[src/rtl/aes_pkg.sv]
`default_nettype none
// ============================================================================
// Module      : aes_pkg
// Description : Shared AES constants, key-schedule FSM encoding and helpers.
// Revision    : 1.0 - initial release
// ============================================================================
package aes_pkg;

    localparam int AES_NR = 10;

    localparam logic [1:0] c_ST_IDLE   = 2'd0;
    localparam logic [1:0] c_ST_EXPAND = 2'd1;
    localparam logic [1:0] c_ST_DONE   = 2'd2;

    // Round constant for the round key being generated (1..10)
    function automatic logic [7:0] rcon(input logic [3:0] round);
        logic [7:0] v;
        case (round)
            4'd1:    v = 8'h01;
            4'd2:    v = 8'h02;
            4'd3:    v = 8'h04;
            4'd4:    v = 8'h08;
            4'd5:    v = 8'h10;
            4'd6:    v = 8'h20;
            4'd7:    v = 8'h40;
            4'd8:    v = 8'h80;
            4'd9:    v = 8'h1b;
            4'd10:   v = 8'h36;
            default: v = 8'h00;
        endcase
        return v;
    endfunction

    function automatic logic [31:0] rot_word(input logic [31:0] w);
        return {w[23:0], w[31:24]};
    endfunction

endpackage
`default_nettype wire

[src/rtl/aes_sbox.sv]
`default_nettype none
// ============================================================================
// Module      : aes_sbox
// Description : Combinational AES forward S-box (GF(2^8) inverse + affine map).
// Revision    : 1.0 - initial release
// ============================================================================
module aes_sbox (
    input  logic [7:0] i_byte,
    output logic [7:0] o_byte
);

    localparam logic [7:0] c_INV_EXP = 8'd254;
    localparam logic [7:0] c_AFFINE  = 8'h63;

    function automatic logic [7:0] gf_mul(input logic [7:0] a, input logic [7:0] b);
        logic [7:0] p;
        logic [7:0] x;
        p = 8'h00;
        x = a;
        for (int i = 0; i < 8; i++) begin
            if (b[i]) p = p ^ x;
            x = {x[6:0], 1'b0} ^ (x[7] ? 8'h1b : 8'h00);
        end
        return p;
    endfunction

    // a^254 is the multiplicative inverse, and maps 0 to 0 as the S-box needs
    function automatic logic [7:0] gf_inv(input logic [7:0] a);
        logic [7:0] r;
        logic [7:0] s;
        r = 8'h01;
        s = a;
        for (int i = 0; i < 8; i++) begin
            if (c_INV_EXP[i]) r = gf_mul(r, s);
            s = gf_mul(s, s);
        end
        return r;
    endfunction

    logic [7:0] w_inv;

    always_comb begin
        w_inv  = gf_inv(i_byte);
        o_byte = w_inv
               ^ {w_inv[6:0], w_inv[7]}
               ^ {w_inv[5:0], w_inv[7:6]}
               ^ {w_inv[4:0], w_inv[7:5]}
               ^ {w_inv[3:0], w_inv[7:4]}
               ^ c_AFFINE;
    end

endmodule
`default_nettype wire

[src/rtl/aes_key_schedule.sv]
`default_nettype none
// ============================================================================
// Module      : aes_key_schedule
// Description : AES-128 key expansion, one round key per clock, with a
//               registered read port serving the stored schedule.
// Revision    : 1.0 - initial release
// ============================================================================
module aes_key_schedule
    import aes_pkg::*;
#(
    parameter int NUM_ROUNDS = 10
) (
    input  logic         Clk,
    input  logic         Rst,
    input  logic         Start,
    input  logic [127:0] Key,
    input  logic [3:0]   SelKey,
    output logic [127:0] RoundKey,
    output logic         Busy,
    output logic         KeyRy
);

    localparam logic [3:0] c_LAST_ROUND = 4'(NUM_ROUNDS);

    generate
        if (NUM_ROUNDS != AES_NR) begin : g_bad_rounds
            $error("aes_key_schedule supports only NUM_ROUNDS = 10");
        end
    endgenerate

    logic [1:0]   r_state;
    logic [1:0]   w_next_state;
    logic         w_accept;
    logic         w_expand;
    logic         w_read_ok;
    logic [3:0]   r_round;
    logic [127:0] r_work;
    logic [127:0] r_round_key;
    logic [127:0] r_buf [0:NUM_ROUNDS];
    logic [31:0]  w_rot;
    logic [31:0]  w_sub;
    logic [31:0]  w_t;
    logic [127:0] w_next_key;

    assign w_rot = rot_word(r_work[31:0]);

    generate
        for (genvar gi = 0; gi < 4; gi++) begin : g_sub_word
            aes_sbox u_sbox (
                .i_byte (w_rot[8*gi +: 8]),
                .o_byte (w_sub[8*gi +: 8])
            );
        end
    endgenerate

    always_comb begin
        w_t                = w_sub ^ {rcon(r_round), 24'h000000};
        w_next_key[127:96] = r_work[127:96] ^ w_t;
        w_next_key[95:64]  = r_work[95:64]  ^ w_next_key[127:96];
        w_next_key[63:32]  = r_work[63:32]  ^ w_next_key[95:64];
        w_next_key[31:0]   = r_work[31:0]   ^ w_next_key[63:32];
    end

    always_comb begin
        w_next_state = r_state;
        w_accept     = 1'b0;
        case (r_state)
            c_ST_IDLE, c_ST_DONE: begin
                if (Start) begin
                    w_next_state = c_ST_EXPAND;
                    w_accept     = 1'b1;
                end
            end
            c_ST_EXPAND: begin
                if (r_round == c_LAST_ROUND) w_next_state = c_ST_DONE;
            end
            default: w_next_state = c_ST_IDLE;
        endcase
    end

    assign w_expand = (r_state == c_ST_EXPAND);
    // A restarting edge already hides the old schedule
    assign w_read_ok = (r_state == c_ST_DONE) && !w_accept && (SelKey <= c_LAST_ROUND);

    always_ff @(posedge Clk or posedge Rst) begin
        if (Rst) begin
            r_state     <= c_ST_IDLE;
            r_round     <= 4'd0;
            r_work      <= '0;
            r_round_key <= '0;
        end else begin
            r_state <= w_next_state;
            if (w_accept) begin
                r_work  <= Key;
                r_round <= 4'd1;
            end else if (w_expand) begin
                r_work  <= w_next_key;
                r_round <= r_round + 4'd1;
            end
            r_round_key <= w_read_ok ? r_buf[SelKey] : '0;
        end
    end

    // Buffer is never readable outside DONE, so it needs no reset
    always_ff @(posedge Clk) begin
        if (w_accept) begin
            r_buf[0] <= Key;
        end else if (w_expand) begin
            r_buf[r_round] <= w_next_key;
        end
    end

    assign RoundKey = r_round_key;
    assign Busy     = w_expand;
    assign KeyRy    = (r_state == c_ST_DONE);

endmodule
`default_nettype wire

[config.mk]
export PLATFORM = ihp-sg13g2
export DESIGN_NAME = aes_key_schedule
export DESIGN_NICKNAME = d
export VERILOG_FILES = /design/src/rtl/aes_pkg.sv /design/src/rtl/aes_sbox.sv /design/src/rtl/aes_key_schedule.sv
export SDC_FILE = /design/constraint.sdc
export NUM_CORES = 2
export LEC_CHECK = 0
export BUFFER_PORTS_ARGS = -buffer_cell sg13g2_buf_4
export CAP_MARGIN = 20
export CELL_PAD_IN_SITES_DETAIL_PLACEMENT = 2
export CELL_PAD_IN_SITES_GLOBAL_PLACEMENT = 2
export CORE_MARGIN = 22
export CORE_UTILIZATION = 43
export CTS_BUF_LIST = sg13g2_buf_8 sg13g2_buf_16
export CTS_CLUSTER_SIZE = 8
export DETAILED_ROUTE_END_ITERATION = 12
export PLACE_DENSITY_LB_ADDON = 0.1
export RECOVER_POWER = 25
export SETUP_SLACK_MARGIN = 0.15
export SYNTH_ARGS = -nofsm -noshare
export SYNTH_HDL_FRONTEND = slang
export SYNTH_HIERARCHICAL = 1
export SYNTH_SLANG_ARGS = --single-unit
export TNS_END_PERCENT = 1
[constraint.sdc]
create_clock -name Clk -period 10.9 [get_ports Clk]
set_clock_uncertainty 0.15 [all_clocks]
set_input_delay 2.18 -clock Clk [delete_from_list [all_inputs] [get_ports Clk]]
set_output_delay 2.18 -clock Clk [all_outputs]
set_load 0.05 [all_outputs]
# Word-level counts from Yosys, hierarchy flattened
# Memories as Yosys holds them, arrays and structs flattened.
# Cells that the tools add are included.
[op_classes] addsub=1 magnitude_cmp=1 eq_ne=5 n_mux=830 bitwise=781 n_reduce_logical=8
[op_table] cell="$xor A8 B8 Y8" n=744
[op_table] cell="$mux W8" n=420
[op_table] cell="$mux W5" n=368
[op_table] cell="$mux W128" n=4
[op_table] cell="$xor A32 B32 Y32" n=5
[op_table] cell="$reduce_or A128 Y1" n=1
[op_table] cell="$mux W4" n=7
[op_table] cell="$mux W7" n=4
[op_table] cell="$not A1 Y1 const A" n=28
[op_table] cell="$mux W6" n=4
[op_table] cell="$not A4 Y4" n=4
[op_table] cell="$mux W1" n=12
[op_table] cell="$mux W2" n=6
[op_table] cell="$mux W3" n=4
[op_table] cell="$add A4 B1 Y4 const B" n=1
[op_table] cell="$eq A4 B4 Y1 const B" n=1
[op_table] cell="$le A4 B4 Y1 const B" n=1
[op_table] cell="$pmux W2 S2" n=1
[op_table] cell="$eq A2 B1 Y1 const B" n=1
[op_table] cell="$eq A2 B2 Y1 const B" n=1
[op_table] cell="$logic_and A1 B1 Y1" n=2
[op_table] cell="$logic_not A2 Y1" n=1
[op_table] cell="$ne A2 B1 Y1 const B" n=1
[op_table] cell="$ne A2 B2 Y1 const B" n=1
[op_table] cell="4 further kinds" n=4
[word_totals] register_bits=262 mem_bits_rw=1408 mem_bits_ro=128 in_bits=135 out_inout_bits=130 word_cells=1632 n_memories=2
[mem_list] memory="r_buf" depth=11 width=128 rd=1 rd_ports_with_merged_regs=0 write_ports=1 line_no="aes_key_schedule.sv:39" text="logic [127:0] r_buf [0:NUM_ROUNDS];"
[mem_list] memory="(name not given)" depth=16 width=8 rd=1 rd_ports_with_merged_regs=0 write_ports=0 line_no="aes_pkg.sv:18" text="case (round)"

# Logic depth before layout (Yosys ltp)
[depth] ltp_word=139 depth_mapped=78

# Cells and area by module
# The synthesis kept the hierarchy.
[by_module_without_submodules] mod="aes_key_schedule" n_inst=1 cells_per_inst=6901 area_each_um2=140499.0 seq_area_each_um2=81811.3
[by_module_without_submodules] mod="aes_sbox" n_inst=4 cells_per_inst=2313 area_each_um2=24898.5 seq_area_each_um2=0.0

# Worst setup path after synthesis
# No wires, ideal clock.
[synth_timing] path_kind="register to register" from="register r_work[20]" to="memory r_buf[0][25]" setup_ps=122 t_arrival_ps=8822 t_required_ps=10628 path_slack_ps=1806 path_stages_with_launch=71 path_buffers=16 synth_period_minus_slack_ps=9094 cell_sequence="dfrbpq_1 > buf_16 > xor2_1 > buf_8 > xnor2_1 > mux2_1 > xnor2_1 > xnor2_1 > or3_1 > buf_2 > and4_1 > or3_1 > buf_2 > a21oi_2 > buf_4 > o21ai_1 > xor2_1 > xnor2_1 > [35 not listed] > mux2_1 > a221oi_1 > xor2_1 > xnor2_1 > xnor2_1 > xnor2_1 > xor2_1 > xnor2_1 > xnor2_1 > xor2_1 > xnor2_1 > xnor2_1 > buf_2 > xor2_1 > buf_4 > and2_1 > buf_2 > o21ai_1"
[synth_via] elab_chain_cells=134
[synth_lines] item="from (decl)" line_no="aes_key_schedule.sv:37" text="logic [127:0] r_work;"
[synth_lines] item="from (signal assigned)" line_no="aes_key_schedule.sv:94" text="r_work <= Key;"
[synth_lines] item="from (signal assigned)" line_no="aes_key_schedule.sv:97" text="r_work <= w_next_key;"
[synth_lines] item="$xor A8 B8 Y8" line_no="aes_sbox.sv:22" text="x = {x[6:0], 1'b0} ^ (x[7] ? 8'h1b : 8'h00);"
[synth_lines] item="$xor A8 B8 Y8" line_no="aes_sbox.sv:21" text="if (b[i]) p = p ^ x;"
[synth_lines] item="$mux W8" line_no="aes_sbox.sv:21"
[synth_lines] item="$xor A8 B8 Y8" line_no="aes_sbox.sv:21"
[synth_lines] item="$mux W8" line_no="aes_sbox.sv:21"
[synth_lines] item="$xor A8 B8 Y8" line_no="aes_sbox.sv:21"
[synth_lines] item="$mux W8" line_no="aes_sbox.sv:21"
[synth_lines] item="$xor A8 B8 Y8" line_no="aes_sbox.sv:21"
[synth_lines] item="[119 not listed]"
[synth_lines] item="$not A4 Y4 (no source line) (*)"
[synth_lines] item="via w_sub[25]" line_no="aes_key_schedule.sv:41" text="logic [31:0] w_sub;"
[synth_lines] item="$xor A32 B32 Y32 (*)" line_no="aes_key_schedule.sv:57" text="w_t = w_sub ^ {rcon(r_round), 24'h000000};"
[synth_lines] item="$xor A32 B32 Y32 (*)" line_no="aes_key_schedule.sv:58" text="w_next_key[127:96] = r_work[127:96] ^ w_t;"
[synth_lines] item="$xor A32 B32 Y32 (*)" line_no="aes_key_schedule.sv:59" text="w_next_key[95:64] = r_work[95:64] ^ w_next_key[127:96];"
[synth_lines] item="$xor A32 B32 Y32 (*)" line_no="aes_key_schedule.sv:60" text="w_next_key[63:32] = r_work[63:32] ^ w_next_key[95:64];"
[synth_lines] item="$xor A32 B32 Y32 (*)" line_no="aes_key_schedule.sv:61" text="w_next_key[31:0] = r_work[31:0] ^ w_next_key[63:32];"
[synth_lines] item="$mux W128 (no source line) (*)"
[synth_lines] item="to (decl)" line_no="aes_key_schedule.sv:39"
# Mark *: on every way through the listed nets, which the timed path passes. The rest lies on a longest branch.

# Worst setup path after layout
[layout_timing] from="register r_work[12]" to="register r_work[53]"
[layout_via] elab_chain_cells=134
[layout_lines] item="$xor A8 B8 Y8" line_no="aes_sbox.sv:22"
[layout_lines] item="$xor A8 B8 Y8" line_no="aes_sbox.sv:21"
[layout_lines] item="$mux W8" line_no="aes_sbox.sv:21"
[layout_lines] item="$xor A8 B8 Y8" line_no="aes_sbox.sv:21"
[layout_lines] item="$mux W8" line_no="aes_sbox.sv:21"
[layout_lines] item="$xor A8 B8 Y8" line_no="aes_sbox.sv:21"
[layout_lines] item="$mux W8" line_no="aes_sbox.sv:21"
[layout_lines] item="$xor A8 B8 Y8" line_no="aes_sbox.sv:21"
[layout_lines] item="[119 not listed]"
[layout_lines] item="$not A4 Y4 (no source line) (*)"
[layout_lines] item="via w_sub[21]" line_no="aes_key_schedule.sv:41"
[layout_lines] item="$xor A32 B32 Y32 (*)" line_no="aes_key_schedule.sv:57"
[layout_lines] item="$xor A32 B32 Y32 (*)" line_no="aes_key_schedule.sv:58"
[layout_lines] item="$xor A32 B32 Y32 (*)" line_no="aes_key_schedule.sv:59"
[layout_lines] item="$xor A32 B32 Y32 (*)" line_no="aes_key_schedule.sv:60"
[layout_lines] item="$mux W128 (*)" line_no="aes_key_schedule.sv:96" text="end else if (w_expand) begin"
[layout_lines] item="$mux W128 (*)" line_no="aes_key_schedule.sv:93" text="if (w_accept) begin"
# Mark *: on every way through the listed nets, which the timed path passes. The rest lies on a longest branch. The select of a mux whose other input is x is not followed.
# A chain may end at the register's enable or synchronous reset.

==> impl_metrics.tcl <==
set metrics [dict create \
    ys_types 43 \
    area_growth_pct 14.7 \
    drive_above_1_share_pct 7.66 \
    slowest_stage "xnor2_1" \
    vias 124973 \
    worst_slew_pin_slew_ps 722 \
    ys.warnings.count 7 \
    r2r_slack_ps 270 \
    drv_fanout 0 \
    clockBufferDepth 4 \
    status "complete, no violations" \
    avgSynthCellArea_sq_um 14.9 \
    grt_pass1_wl_um 1070000 \
    crit_family "XOR/XNOR gates" \
    io_buffers 264 \
    globalRouteTotalUtil_pct 14.8 \
    cp-start-kind "register" \
    drv_cap 0 \
    viasPerCell 6.41 \
    yosysSeqAreaShare_pct 34.1 \
    cts_tree "done" \
    worstPathArrival_ps 10780 \
    relSlewSlack_pct 71.2 \
    final.setup.worst_slack_ps 275 \
    endpoint_kind "register" \
    holdPathStages 2 \
    path_clk_slew_ps 30 \
    die-area_sq_mm 0.626 \
    holdWs_ps 130 \
    r2r_end "r_work[53]$_DFFE_PP0P_" \
    setup_viol 0 \
    final_area_sq_mm 0.275 \
    fmax_mhz 94.1 \
    path_max_fanout 7 \
    gp_congestion 0.504 \
    cp.depth 70 \
    core_area_sq_mm 0.556 \
    finalCritPeriodShare_pct 97.5 \
    max_stage_delay_ps 370 \
    hold_buffers 0 \
    slew_violations 0 \
    final_common_cell "buf_1" \
    grt_pass1_vias 128334 \
    dpl.hpwl_um 611000 \
    min_period_ps 10630 \
    critPathLaunch "r_work[12]$_DFFE_PP0P_" \
    syn_area_sq_mm 0.240 \
    drt_iter0_markers 7477 \
    grt_max_degree 9 \
    die_x_um 791 \
    reg2reg_depth 70 \
    clk_latency_ps 430 \
    place_area_sq_mm 0.254 \
    n_tap_cell 0 \
    layout_common_cells "buf_1, xnor2_1, nand2_1, o21ai_1, dfrbpq_1" \
    start_util_pct 43.2 \
    ys.flop_type "dfrbpq_1" \
    io_pins 265 \
    worstSetupPathType "register to register" \
    cts_root_buf "buf_16" \
    crit_buf_inv 19 \
    cp_data_required_time_ps 11050 \
    drtAntennaViolNets 0 \
    ys_ff_latch 1670 \
    grt_use_metal4_pct 0.672 \
    wirelength_um 766000 \
    synthCells 16153 \
    critPathCapture "r_work[53]$_DFFE_PP0P_" \
    cts_made_buffers 250 \
    fin_util_pct 49.5 \
    nets 19614 \
    r2r_start "r_work[12]$_DFFE_PP0P_" \
    hold_violations 0 \
    h-tree-depth 5 \
    row_count 197 \
    rsz0062_at_grt "yes" \
    drc_errors 0 \
    hp-class "register to register" \
    die_height_um 791 \
    grtUsagemetal2_pct 35.5 \
    metal3_usage_pct 24.2 \
    overflow 0 \
    grt_antenna_before_repair 18 \
    busiest_layer "Metal2" \
    place_ws_ps -1300 \
    clock_sinks 1670 \
    worst_path_most_repeated_cell "xnor2_1" \
    dr.pass1.iters 5 \
    wire_per_inst_um 39.3 \
]
-- repair_timing --
action | 4_1_cts | 5_1_grt
setup buffers | 315 | 675
setup endpoints to repair | 1536 | 1536
pin swaps | 178 | 585
resized for setup | 48 | 459
-- state kept, by name, summed over array words and instances, names as in the netlist --
name,cells
RoundKey,128
r_buf,1408
r_round,4
r_state,2
r_work,128
-- cell type report --
cell class,count,area [sq um]
Multi-Input combinational cell,12344,139000
Antenna cell,5,27.2
Fill cell,36185,281000
Clock buffer,265,12000
Inverter,219,1210
Sequential cell,1670,81800
Tie cell,1408,10200
Timing Repair Buffer,3586,30800
Clock inverter,1,7.26
-- worst min-delay path by stage --
stage | start | end | slack [ps]
after floorplan | r_buf[0][25]$_DFFE_PP_ | r_buf[0][25]$_DFFE_PP_ | 110
after detailed placement | r_buf[8][27]$_DFFE_PP_ | r_buf[8][27]$_DFFE_PP_ | 130
after global routing | r_buf[1][78]$_DFFE_PP_ | r_buf[1][78]$_DFFE_PP_ | 140
after global placement | r_buf[4][122]$_DFFE_PP_ | r_buf[4][122]$_DFFE_PP_ | 120
after CTS | r_buf[1][78]$_DFFE_PP_ | r_buf[1][78]$_DFFE_PP_ | 130
final | r_buf[1][78]$_DFFE_PP_ | r_buf[1][78]$_DFFE_PP_ | 130
-- cell usage after synthesis (195+ instances only) --
cell type  number  area (sq um)
nor2_1       1463         10600
a21oi_1       961          8720
dfrbpq_1     1670         81800
buf_4         264          3830
buf_2         735          6670
inv_1         214          1160
nand3_1       484          4390
mux2_1        351          6370
mux4_1        375         14300
xnor2_1      2132         30900
a22oi_1       367          3980
a21o_1        227          2880
xor2_1        527          7650
nor3_1        291          2640
nor2b_1       195          1770
buf_1         849          6160
nand2_1      2046         14800
o21ai_1      1879         17000
-- per-stage QoR --
step	setup TNS (ps)	instances
floorplan	0	17560
global placement	-483180	18237
detailed placement	-833790	18237
CTS	0	18818
global route	-133680	19494
finish	0	19498
-- logic make-up after synthesis --
| family | share of synthesized area, % |
|---|---|
| xor+xnor | 16.1 |
| compound gates | 14.7 |
| mux | 8.64 |
| buf+inv | 8.20 |
| other cells | 0.00302 |
| simple gates | 18.4 |
| flops | 34.1 |
-- worst register-to-register path, delay by kind of cell, from the launching register on --
family	cells	stage delay, ps
XOR/XNOR	32	5280
buffers and inverters	19	2390
AO/OA/AOI/OAI	9	1080
AND/OR/NAND/NOR	8	890
multiplexers	2	450
flip-flops	1	240
-- metal layers --
metal	routed length [um]	vias up
Metal1	-	61392
Metal2	398000	60717
Metal3	338000	2825
Metal4	29400	39
Metal5	441	-
Power is left out: the tool's default activity adds up to more than one toggle a clock period on the data nets, which glitch-free logic cannot reach.
